<file path="src/rtl/apb_biu_ws_if.sv">
// APB4 slave-side bundle plus the request/acknowledge link to the register file.
// The slave modport is the bus interface unit; the master modport is whatever drives it.
interface apb_biu_ws_if #(
    parameter int APB_ADDR_WIDTH = 8,
    parameter int APB_DATA_WIDTH = 32
);
    logic                          psel;
    logic                          penable;
    logic                          pwrite;
    logic [APB_ADDR_WIDTH-1:0]     paddr;
    logic [APB_DATA_WIDTH-1:0]     pwdata;
    logic [APB_DATA_WIDTH/8-1:0]   pstrb;
    logic [APB_DATA_WIDTH-1:0]     prdata;
    logic                          pready;
    logic                          pslverr;
    logic                          req;
    logic                          req_wr;
    logic [APB_ADDR_WIDTH-3:0]     reg_addr;
    logic [3:0]                    byte_en;
    logic [31:0]                   ipwdata;
    logic [31:0]                   iprdata;
    logic                          ack;
    logic                          err;

    modport slave (
        input  psel, penable, pwrite, paddr, pwdata, pstrb, iprdata, ack, err,
        output prdata, pready, pslverr, req, req_wr, reg_addr, byte_en, ipwdata
    );

    modport master (
        output psel, penable, pwrite, paddr, pwdata, pstrb, iprdata, ack, err,
        input  prdata, pready, pslverr, req, req_wr, reg_addr, byte_en, ipwdata
    );
endinterface

</file>
<file path="src/rtl/apb_biu_ws.sv">
// APB4 slave bus interface: turns each setup phase into one req/ack regfile transaction,
// with byte-lane steering, registered read data and a watchdog against a silent regfile.
module apb_biu_ws #(
    parameter int APB_ADDR_WIDTH = 8,
    parameter int APB_DATA_WIDTH = 32,
    parameter int TIMEOUT        = 15
) (
    input  logic          pclk,
    input  logic          preset,
    apb_biu_ws_if.slave   bus
);
    typedef enum logic [1:0] {
        ST_IDLE = 2'd0,
        ST_REQ  = 2'd1,
        ST_RESP = 2'd2
    } state_t;

    localparam logic [8:0] TIMEOUT_W = 9'(TIMEOUT);

    state_t                      state_q, state_d;
    logic [7:0]                  timer_q, timer_d;
    logic                        req_q, req_d;
    logic                        req_wr_q, req_wr_d;
    logic [APB_ADDR_WIDTH-3:0]   reg_addr_q, reg_addr_d;
    logic [3:0]                  byte_en_q, byte_en_d;
    logic [31:0]                 ipwdata_q, ipwdata_d;
    logic [1:0]                  lane_off_q, lane_off_d;
    logic [APB_DATA_WIDTH-1:0]   prdata_q, prdata_d;
    logic                        pready_q, pready_d;
    logic                        pslverr_q, pslverr_d;

    logic [1:0]                  lane_off;
    logic [3:0]                  rd_mask;
    logic [3:0]                  wr_mask;
    logic [31:0]                 pwdata_ext;
    logic [31:0]                 rd_shift;
    logic                        timeout_hit;

    // Lane offset and lane masks depend only on the bus width, so pick the decode at elaboration.
    generate
        if (APB_DATA_WIDTH == 8) begin : g_w8
            assign lane_off = bus.paddr[1:0];
            assign rd_mask  = 4'b0001 << lane_off;
            assign wr_mask  = {3'b000, bus.pstrb[0]} << lane_off;
        end else if (APB_DATA_WIDTH == 16) begin : g_w16
            assign lane_off = {bus.paddr[1], 1'b0};
            assign rd_mask  = 4'b0011 << lane_off;
            assign wr_mask  = {2'b00, bus.pstrb} << lane_off;
        end else begin : g_w32
            assign lane_off = 2'b00;
            assign rd_mask  = 4'b1111;
            assign wr_mask  = bus.pstrb;
        end
    endgenerate

    assign pwdata_ext  = 32'(bus.pwdata);
    assign rd_shift    = bus.iprdata >> {lane_off_q, 3'b000};
    // Fires in the TIMEOUT-th consecutive REQ cycle without an acknowledge.
    assign timeout_hit = (TIMEOUT != 0) && (({1'b0, timer_q} + 9'd1) == TIMEOUT_W);

    always_ff @(posedge pclk) begin
        if (preset) begin
            state_q    <= ST_IDLE;
            timer_q    <= '0;
            req_q      <= 1'b0;
            req_wr_q   <= 1'b0;
            reg_addr_q <= '0;
            byte_en_q  <= '0;
            ipwdata_q  <= '0;
            lane_off_q <= '0;
            prdata_q   <= '0;
            pready_q   <= 1'b0;
            pslverr_q  <= 1'b0;
        end else begin
            state_q    <= state_d;
            timer_q    <= timer_d;
            req_q      <= req_d;
            req_wr_q   <= req_wr_d;
            reg_addr_q <= reg_addr_d;
            byte_en_q  <= byte_en_d;
            ipwdata_q  <= ipwdata_d;
            lane_off_q <= lane_off_d;
            prdata_q   <= prdata_d;
            pready_q   <= pready_d;
            pslverr_q  <= pslverr_d;
        end
    end

    always_comb begin
        state_d    = state_q;
        timer_d    = timer_q;
        req_d      = req_q;
        req_wr_d   = req_wr_q;
        reg_addr_d = reg_addr_q;
        byte_en_d  = byte_en_q;
        ipwdata_d  = ipwdata_q;
        lane_off_d = lane_off_q;
        prdata_d   = prdata_q;
        pready_d   = 1'b0;
        pslverr_d  = 1'b0;

        case (state_q)
            ST_IDLE: begin
                timer_d = '0;
                if (bus.psel && !bus.penable) begin
                    reg_addr_d = bus.paddr[APB_ADDR_WIDTH-1:2];
                    req_wr_d   = bus.pwrite;
                    byte_en_d  = bus.pwrite ? wr_mask : rd_mask;
                    ipwdata_d  = pwdata_ext << {lane_off, 3'b000};
                    lane_off_d = lane_off;
                    // A write with no strobed lane has nothing to do in the regfile.
                    if (bus.pwrite && (wr_mask == 4'b0000)) begin
                        pready_d = 1'b1;
                        state_d  = ST_RESP;
                    end else begin
                        req_d    = 1'b1;
                        state_d  = ST_REQ;
                    end
                end
            end
            ST_REQ: begin
                timer_d = timer_q + 8'd1;
                if (bus.ack) begin
                    req_d     = 1'b0;
                    pready_d  = 1'b1;
                    pslverr_d = bus.err;
                    if (!req_wr_q) begin
                        prdata_d = rd_shift[APB_DATA_WIDTH-1:0];
                    end
                    state_d   = ST_RESP;
                end else if (timeout_hit) begin
                    req_d     = 1'b0;
                    pready_d  = 1'b1;
                    pslverr_d = 1'b1;
                    prdata_d  = '0;
                    state_d   = ST_RESP;
                end
            end
            ST_RESP: begin
                timer_d = '0;
                state_d = ST_IDLE;
            end
            default: begin
                state_d = ST_IDLE;
            end
        endcase
    end

    assign bus.prdata   = prdata_q;
    assign bus.pready   = pready_q;
    assign bus.pslverr  = pslverr_q;
    assign bus.req      = req_q;
    assign bus.req_wr   = req_wr_q;
    assign bus.reg_addr = reg_addr_q;
    assign bus.byte_en  = byte_en_q;
    assign bus.ipwdata  = ipwdata_q;
endmodule
</file>
<file path="src/flat_wrapper.sv">
// flat-port wrapper written by rule: the top's interface ports become plain ports
module apb_biu_ws_flat 
#(
    parameter int APB_ADDR_WIDTH = 8,
    parameter int APB_DATA_WIDTH = 32,
    parameter int TIMEOUT        = 15
)
  (pclk, preset, bus_psel, bus_penable, bus_pwrite, bus_paddr, bus_pwdata, bus_pstrb, bus_iprdata, bus_ack, bus_err, bus_prdata, bus_pready, bus_pslverr, bus_req, bus_req_wr, bus_reg_addr, bus_byte_en, bus_ipwdata);
  apb_biu_ws_if #(.APB_ADDR_WIDTH(APB_ADDR_WIDTH), .APB_DATA_WIDTH(APB_DATA_WIDTH)) bus_i ();
  input  logic pclk;
  input  logic preset;
  input wire logic [$bits(bus_i.psel)-1:0] bus_psel;
  input wire logic [$bits(bus_i.penable)-1:0] bus_penable;
  input wire logic [$bits(bus_i.pwrite)-1:0] bus_pwrite;
  input wire logic [$bits(bus_i.paddr)-1:0] bus_paddr;
  input wire logic [$bits(bus_i.pwdata)-1:0] bus_pwdata;
  input wire logic [$bits(bus_i.pstrb)-1:0] bus_pstrb;
  input wire logic [$bits(bus_i.iprdata)-1:0] bus_iprdata;
  input wire logic [$bits(bus_i.ack)-1:0] bus_ack;
  input wire logic [$bits(bus_i.err)-1:0] bus_err;
  output wire logic [$bits(bus_i.prdata)-1:0] bus_prdata;
  output wire logic [$bits(bus_i.pready)-1:0] bus_pready;
  output wire logic [$bits(bus_i.pslverr)-1:0] bus_pslverr;
  output wire logic [$bits(bus_i.req)-1:0] bus_req;
  output wire logic [$bits(bus_i.req_wr)-1:0] bus_req_wr;
  output wire logic [$bits(bus_i.reg_addr)-1:0] bus_reg_addr;
  output wire logic [$bits(bus_i.byte_en)-1:0] bus_byte_en;
  output wire logic [$bits(bus_i.ipwdata)-1:0] bus_ipwdata;
  assign bus_i.psel = bus_psel;
  assign bus_i.penable = bus_penable;
  assign bus_i.pwrite = bus_pwrite;
  assign bus_i.paddr = bus_paddr;
  assign bus_i.pwdata = bus_pwdata;
  assign bus_i.pstrb = bus_pstrb;
  assign bus_i.iprdata = bus_iprdata;
  assign bus_i.ack = bus_ack;
  assign bus_i.err = bus_err;
  assign bus_prdata = bus_i.prdata;
  assign bus_pready = bus_i.pready;
  assign bus_pslverr = bus_i.pslverr;
  assign bus_req = bus_i.req;
  assign bus_req_wr = bus_i.req_wr;
  assign bus_reg_addr = bus_i.reg_addr;
  assign bus_byte_en = bus_i.byte_en;
  assign bus_ipwdata = bus_i.ipwdata;
  apb_biu_ws #(.APB_ADDR_WIDTH(APB_ADDR_WIDTH), .APB_DATA_WIDTH(APB_DATA_WIDTH), .TIMEOUT(TIMEOUT)) u_core (.pclk(pclk), .preset(preset), .bus(bus_i));
endmodule
</file>
<file path="config.mk">
export PLATFORM = asap7
export DESIGN_NAME = apb_biu_ws_flat
export DESIGN_NICKNAME = d
export VERILOG_FILES = /design/src/rtl/apb_biu_ws_if.sv /design/src/rtl/apb_biu_ws.sv /design/src/flat_wrapper.sv
export SDC_FILE = /design/constraint.sdc
export NUM_CORES = 1
export LEC_CHECK = 0
export ABC_AREA = 1
export BUFFER_PORTS_ARGS = -buffer_cell BUFx2_ASAP7_75t_R
export CELL_PAD_IN_SITES_DETAIL_PLACEMENT = 1
export CELL_PAD_IN_SITES_GLOBAL_PLACEMENT = 1
export CORE_MARGIN = 1
export CORE_UTILIZATION = 39
export CORNER = WC
export DETAILED_ROUTE_END_ITERATION = 12
export PLACE_DENSITY_LB_ADDON = 0.1
export SLEW_MARGIN = 40
export SYNTH_ARGS = -nofsm -noshare
export SYNTH_HDL_FRONTEND = slang
export SYNTH_SLANG_ARGS = --single-unit
export TNS_END_PERCENT = 10
</file>
<file path="constraint.sdc">
# times in ps, capacitances in fF
create_clock -name pclk -period 552 [get_ports pclk]
set_input_delay 165.6 -clock pclk [delete_from_list [all_inputs] [get_ports pclk]]
set_output_delay 165.6 -clock pclk [all_outputs]
set_load 0.5 [all_outputs]
</file>
==> results of run 1 <==
## report_power, final
part | internal (mW) | total, mW | switching, mW | leakage (nW)
combinational | 0.0264 | 0.0520 | 0.0249 | 704
sequential | 0.157 | 0.160 | 0.00218 | 232
clock | 0.0303 | 0.0843 | 0.0540 | 25.2
## cells in the final DEF (no fill, tap or decap), types with 2 or more instances in the layout
cell type,Yosys,routed
AOI21x1_ASAP7_75t_R,38,38
OA211x2_ASAP7_75t_R,5,5
INVx1_ASAP7_75t_R,122,119
OR3x1_ASAP7_75t_R,4,4
AND2x2_ASAP7_75t_R,7,7
BUFx4_ASAP7_75t_R,0,9
INVx3_ASAP7_75t_R,1,5
BUFx3_ASAP7_75t_R,4,2
DFFHQNx1_ASAP7_75t_R,88,88
OAI21x1_ASAP7_75t_R,38,38
INVx5_ASAP7_75t_R,0,3
BUFx6f_ASAP7_75t_R,0,2
INVx2_ASAP7_75t_R,3,5
NAND2x2_ASAP7_75t_R,2,2
NOR2x2_ASAP7_75t_R,3,3
OR4x1_ASAP7_75t_R,32,32
AND3x1_ASAP7_75t_R,4,4
NOR2x1_ASAP7_75t_R,10,10
BUFx2_ASAP7_75t_R,28,161
NAND2x1_ASAP7_75t_R,13,13
BUFx5_ASAP7_75t_R,0,5
OA21x2_ASAP7_75t_R,89,89
## flip-flops by register name, indices dropped and copies added, names as in the netlist
name and flops:
u_core.bus.reg_addr 6, u_core.bus.req_wr 1, u_core.bus.prdata 32, u_core.timer_q 8
u_core.bus.byte_en 4, u_core.bus.pslverr 1, u_core.bus.req 1, u_core.state_q 2
u_core.bus.ipwdata 32, u_core.bus.pready 1
## worst register-to-register path, stage by stage (launching register included)
cell and delay (ps):
DFFHQNx1_ASAP7_75t_R 112, NOR2x2_ASAP7_75t_R 42, NAND2x2_ASAP7_75t_R 27, NOR2x2_ASAP7_75t_R 28, XNOR2x1_ASAP7_75t_R 42, OAI21x1_ASAP7_75t_R 30, NAND2x2_ASAP7_75t_R 54, BUFx5_ASAP7_75t_R 75
OAI21x1_ASAP7_75t_R 27, AOI21x1_ASAP7_75t_R 21
## Yosys cell counts
cell                  instances
BUFx3_ASAP7_75t_R             4
BUFx12f_ASAP7_75t_R           3
OR2x2_ASAP7_75t_R             1
NAND3x1_ASAP7_75t_R           1
BUFx4f_ASAP7_75t_R            1
OR3x1_ASAP7_75t_R             4
AO21x1_ASAP7_75t_R            1
AOI21x1_ASAP7_75t_R          38
AND3x1_ASAP7_75t_R            4
OA21x2_ASAP7_75t_R           89
INVx1_ASAP7_75t_R           122
INVx2_ASAP7_75t_R             3
AND2x2_ASAP7_75t_R            7
NOR2x2_ASAP7_75t_R            3
INVx3_ASAP7_75t_R             1
OR4x1_ASAP7_75t_R            32
OAI21x1_ASAP7_75t_R          38
OR5x1_ASAP7_75t_R             1
XNOR2x1_ASAP7_75t_R           1
BUFx2_ASAP7_75t_R            28
XOR2x2_ASAP7_75t_R            1
NAND2x2_ASAP7_75t_R           2
OA211x2_ASAP7_75t_R           5
NAND2x1_ASAP7_75t_R          13
AOI211x1_ASAP7_75t_R          1
DFFHQNx1_ASAP7_75t_R         88
NOR2x1_ASAP7_75t_R           10
## cell type report
class / count / area [sq um]
flip-flops and latches: 88 / 25.7
inverters: 126 / 5.64
multi-input cells: 252 / 26.8
fillers: 1132 / 79.8
well taps: 92 / 2.68
repair buffers: 170 / 12.8
clock inverters: 6 / 0.525
clock buffers: 10 / 1.04
## through the flow
| step | instance area (sq um) | hold WS, ps | power (mW) | std cells |
|---|---|---|---|---|
| after floorplan | 61.4 | 91.7 | 0.200 | 502 |
| after global placement | 73.6 | 92.1 | 0.218 | 728 |
| after detailed placement | 73.6 | 92.9 | 0.218 | 728 |
| after CTS | 75.1 | 92.8 | 0.299 | 744 |
| after global routing | 75.1 | 95.3 | 0.305 | 744 |
| final | 75.1 | 92.2 | 0.296 | 744 |
## cells by family after synthesis
group,Yosys count
simple gates,78
buf+inv,162
compound gates,172
flops,88
xor+xnor,2
## routing by layer
| layer | up-vias | global-route usage [%] |
|---|---|---|
| M1 | 1891 | - |
| M2 | 2465 | 18.2 |
| M4 | 121 | 2.10 |
| M6 | 0 | 0 |
| M5 | 0 | 4.23 |
| M3 | 236 | 16.0 |
| M7 | - | 0 |
## worst min path at each step
stage	startpoint	to	cells past startpoint
6_report	u_core.bus.prdata[30]	u_core.bus.prdata[30]	3
5_1_grt	bus_pstrb[3]	u_core.bus.byte_en[3]	2
4_1_cts	u_core.bus.prdata[9]	u_core.bus.prdata[9]	3
3_5_place_dp	u_core.bus.prdata[9]	u_core.bus.prdata[9]	3
3_3_place_gp	u_core.bus.prdata[1]	u_core.bus.prdata[1]	3
2_1_floorplan	u_core.bus.prdata[0]	u_core.bus.prdata[0]	3
==> results_dict.tcl, run 1 <==
set metrics [dict create \
    status "finished, final reports clean" \
    final_period_minus_worst_setup_slack_ps 482 \
    cts_root_buffer "BUFx4_ASAP7_75t_R" \
    global_route.overflow_total 0 \
    synth_comb_area_leader "compound AO/OA/AOI/OAI gates" \
    n_antenna_cell 0 \
    timing.final.ws_setup_ps 70.2 \
    wl_m4_um 81 \
    grt_pass1_wl_mm 2.23 \
    critical_path.reg2reg.startpoint "u_core.timer_q[1]" \
    setup_tns_final_ps 0 \
    synth_simple_gate_area_share_pct 12.5 \
    leakage_nw 961 \
    post_cts.repair.setup_buffers 0 \
    syn-instance-count 502 \
    report.final.hold_viol_count 0 \
    wl_m2_um 574 \
    core-area_sq_um 155 \
    post_route_cells_drive_above_1_share_pct 46.2 \
    classification_of_the_worst_setup_path "flop to flop" \
    drt_first_iter_violations 67 \
    worst_ep_required_time_ps 623 \
    synth_compound_gate_area_share_pct 30.6 \
    postSynthRegisterBits 88 \
    final_antenna_net_count 0 \
    route.final.wire_length_mm 1.42 \
    cts_tree "built" \
    synth_area_leaders "DFFHQNx1_ASAP7_75t_R, OA21x2_ASAP7_75t_R, INVx1_ASAP7_75t_R" \
    cp_top_family "simple AND/OR/NAND/NOR gates" \
    rsz_0062_raised_after_global_routing "false" \
    synth_fp_nets 585 \
    first_global_vias 4742 \
    timing.critical_path.to_type "flop" \
    place_hpwl_mm 1.06 \
    synth_adder_area_share_pct 0 \
    post-synth-top-area-cell "DFFHQNx1_ASAP7_75t_R" \
    chipHeight_um 14.5 \
    critical_path.slowest_cell "DFFHQNx1_ASAP7_75t_R" \
    worst_setup_skew_after_layout_ps 5.89 \
    timing_max_transition_violations_final 0 \
    cap_viol_max_count 0 \
    layout.core_utilization_pct 48.5 \
    critical_path.endpoint "u_core.bus.prdata[9]" \
    netlist-cell-type-count 27 \
    hold_path.class "flop to flop" \
    cp_num_cells 9 \
    number_of_nets_in_the_layout 730 \
    clock.fmax_ghz 2.08 \
    uppermost_metal_layer_occupied_by_signal_nets "M5" \
    floorplan.die.width_um 14.5 \
    final_setup_violation_count 0 \
    cts_inserted_buffers 9 \
    ys.warnings.count 1 \
    r2r_end "u_core.bus.prdata[9]" \
    vdd.ir_drop.worst_mv 1.08 \
    reg2reg_setup_slack_ps 70 \
    netlist_area_sq_um 61.4 \
    timing.critical_path.buf_inv 1 \
    clk_transition_reported_paths_ps 41 \
    clkSinkCount 88 \
    wl_m3_um 663 \
    pre_repair_dr_iteration_count 2 \
    drc 0 \
    maximum_number_of_pins_on_one_net_before_global_route_repair 42 \
    ctsHoldBuffers 0 \
    worstPathCellList "NOR2x2 -> NAND2x2 -> NOR2x2 -> XNOR2x1 -> OAI21x1 -> NAND2x2 -> BUFx5 -> OAI21x1 -> AOI21x1" \
    avgRoutedWirePerCell_um 1.91 \
    buffer_ports.inserted 158 \
    route.vias.total 4713 \
    average_cell_area_after_synthesis_sq_um 0.122 \
    ff2ff_path_depth 9 \
    post_cts_resized 0 \
    start_util_pct 39.6 \
    dp_worst_setup_slack_ps 78.6 \
    worstPathArrival_ps 553 \
    crit_fanout 13 \
    viasPerCell 6.33 \
    fin_crit_sh_pct 87.3 \
    routability_congestion_estimate 0.549 \
    cts_h_tree_lvls 3 \
    worst_setup_path_startpoint "u_core.timer_q[1]" \
    slew_at_the_pin_with_the_worst_max_slew_slack_ps 180 \
    die-area_sq_um 211 \
    global_route.usage.total_pct 8.28 \
    worst_setup_path_start_kind "flop" \
    yosysSeqAreaShare_pct 41.8 \
    yosys.area.top_type_share_pct 41.8 \
    synth-xor-area-share_pct 0.547 \
    maximum_count_of_clock_buffers_along_a_single_path 2 \
    std_cell_rows 46 \
    boundaryPins 161 \
    slew-limit-headroom_pct 43.7 \
    areaGrowthSynthToFinish_pct 22.5 \
    power.density_cell_area_nw_per_um2 3940 \
    insertion_delay_ps 95 \
    cpPeakStageDelay_ps 112 \
]
Power figures use the tool's default switching activity.
==> inputs of run 2 (changes only) <==
--- a/config.mk
+++ b/config.mk
@@ -14,6 +14,7 @@
 export CORNER = WC
 export DETAILED_ROUTE_END_ITERATION = 12
 export PLACE_DENSITY_LB_ADDON = 0.1
+export RECOVER_POWER = 25
 export SLEW_MARGIN = 40
 export SYNTH_ARGS = -nofsm -noshare
 export SYNTH_HDL_FRONTEND = slang
==> run 2 against run 1 <==
The flow now finishes with violations (max-slew violations). Via count increased by 0.40%. Flip-flop and latch count unchanged. First-iteration DRC count is 1.5% lower. Register-to-register slack worse by 19 ps. Clock skew is essentially flat. Sequential share of layout area up 0.10 points.
==> results_dict.tcl, run 2 (synthesis gave the netlist of run 1 again) <==
set metrics [dict create \
    min_path_cells 3 \
    power.density_cell_area_nw_per_um2 3950 \
    first_global_vias 4742 \
    post_route_cells_drive_above_1_share_pct 45.7 \
    slew-limit-headroom_pct -19.4 \
    std_cell_rows 46 \
    worstPathArrival_ps 568 \
    final_period_minus_worst_setup_slack_ps 501 \
    boundaryPins 161 \
    route.final.wire_length_mm 1.43 \
    pre_repair_dr_iteration_count 2 \
    classification_of_the_worst_setup_path "flop to flop" \
    global_route.overflow_total 0 \
    critical_path.slowest_cell "DFFHQNx1_ASAP7_75t_R" \
    cpPeakStageDelay_ps 105 \
    final_cell_area_sq_um 74.9 \
    route.vias.total 4732 \
    crit_fanout 13 \
    post_cts_resized 0 \
    timing_max_transition_violations_final 39 \
    start_util_pct 39.6 \
    die-area_sq_um 211 \
    ctsHoldBuffers 0 \
    grt_pass1_wl_mm 2.23 \
    report.final.hold_viol_count 0 \
    seqCellArea_sq_um 25.7 \
    cts_h_tree_lvls 3 \
    rsz_0062_raised_after_global_routing "false" \
    dpl-instance-area_sq_um 73.6 \
    hp-start "u_core.bus.prdata[30]" \
    wl_m2_um 577 \
    timing.critical_path.buf_inv 1 \
    final_antenna_net_count 0 \
    slew_at_the_pin_with_the_worst_max_slew_slack_ps 382 \
    setup_tns_final_ps 0 \
    cp_num_cells 9 \
    maximum_number_of_pins_on_one_net_before_global_route_repair 42 \
    worst_setup_path_start_kind "flop" \
    fillCellCount 1132 \
    critical_path.reg2reg.startpoint "u_core.timer_q[0]" \
    drt_first_iter_violations 66 \
    worstPathCellList "NOR2x1 -> NAND2x2 -> NOR2x2 -> XNOR2x1 -> OAI21x1 -> NAND2x2 -> BUFx5 -> OAI21x1 -> AOI21x1" \
    avgRoutedWirePerCell_um 1.92 \
    reg2reg_setup_slack_ps 51 \
    buffer_ports.inserted 158 \
    cts_root_buffer "BUFx4_ASAP7_75t_R" \
    min_to "u_core.bus.prdata[30]" \
    hold_path.class "flop to flop" \
    violations "max-slew violations" \
    maximum_count_of_clock_buffers_along_a_single_path 2 \
    multi_input_comb_area_sq_um 26.8 \
    worst_ep_required_time_ps 619 \
    clk_transition_reported_paths_ps 41 \
    clock.fmax_ghz 2.00 \
    floorplan.die.width_um 14.5 \
    worst_setup_skew_after_layout_ps 5.85 \
    n_antenna_cell 0 \
    wl_m3_um 664 \
    global_route.usage.total_pct 8.28 \
    viasPerCell 6.36 \
    number_of_nets_in_the_layout 730 \
    most_frequent_standard_cell_in_the_layout_excluding_fill_and_tap_cells "BUFx2_ASAP7_75t_R" \
    ff2ff_path_depth 9 \
    chipHeight_um 14.5 \
    areaGrowthSynthToFinish_pct 22.1 \
    place_hpwl_mm 1.06 \
    wl_m4_um 83 \
    vdd.ir_drop.worst_mv 1.08 \
    final_setup_violation_count 0 \
    core-area_sq_um 155 \
    status "complete, but fails checks" \
    routability_congestion_estimate 0.549 \
    timing.critical_path.to_type "flop" \
    cts_tree "built" \
    insertion_delay_ps 95 \
    cts_inserted_buffers 9 \
    fin_crit_sh_pct 90.7 \
    r2r_end "u_core.bus.prdata[15]" \
    drc 0 \
    leakage_nw 955 \
    clkSinkCount 88 \
    post_cts.repair.setup_buffers 0 \
    cap_viol_max_count 0 \
    commonest_cells_after_routing_fill_and_taps_aside "BUFx2_ASAP7_75t_R, INVx1_ASAP7_75t_R, OA21x2_ASAP7_75t_R, DFFHQNx1_ASAP7_75t_R" \
    cp_top_family "simple AND/OR/NAND/NOR gates" \
]
run 2: cell count changes in the layout (fill, tap and decap cells not counted):
cell and delta:
INVx3_ASAP7_75t_R -2, INVx1_ASAP7_75t_R +2, NOR2x1_ASAP7_75t_R +1, NOR2x2_ASAP7_75t_R -1, BUFx3_ASAP7_75t_R -1, BUFx5_ASAP7_75t_R -2, BUFx2_ASAP7_75t_R +3
run 2: worst max-delay path by stage:
stage	start	slack, ps	to
finish	u_core.timer_q[0]	51	u_core.bus.prdata[15]
global route	u_core.timer_q[1]	23	u_core.bus.prdata[9]
CTS	u_core.timer_q[1]	68	u_core.bus.prdata[30]
detailed placement	u_core.timer_q[1]	79	u_core.bus.prdata[13]
global placement	u_core.timer_q[1]	82	u_core.bus.prdata[15]
floorplan	bus_penable	113	u_core.bus.byte_en[2]
run 2: layout make-up:
class | instances | area share, %
clock inverter | 6 | 0.701
multi-input combinational | 252 | 35.7
tap | 92 | 3.58
timing repair buffer | 170 | 16.9
clock buffer | 10 | 1.38
sequential | 88 | 34.2
inverter | 126 | 7.45
run 2: where the power goes:
part | internal (mW) | switching (mW)
registers | 0.157 | 0.00214
clock network | 0.0303 | 0.0541
logic | 0.0263 | 0.0249
run 2: metrics by stage:
step           worst slack [ps]  std cells  utilization [%]  power (mW)  hold WS, ps
2_1_floorplan               113        502                -       0.200         91.7
3_3_place_gp               82.5        728             47.5       0.218         92.1
3_5_place_dp               78.6        728             47.5       0.218         92.9
4_1_cts                    67.5        744             48.5       0.299         92.8
5_1_grt                    23.1        744             48.4       0.305         95.3
6_report                   51.4        744             48.4       0.296         92.2
run 2: per-layer routing:
metal | part of all wire, % | track usage (%)
M7 | 0 | 0
M6 | 0 | 0
M5 | 7.1 | 4.23
M4 | 5.8 | 2.10
M3 | 47 | 16.0
M2 | 40 | 18.2
run 2: worst register-to-register path, delay by kind of cell, from the launching register on:
family	cells	stage delay, ps
DFF	1	105
xor gates and xnor gates	1	42
AOI/OAI and AO/OA	3	79
and+or+nand+nor	4	172
buffers and inverters	1	75
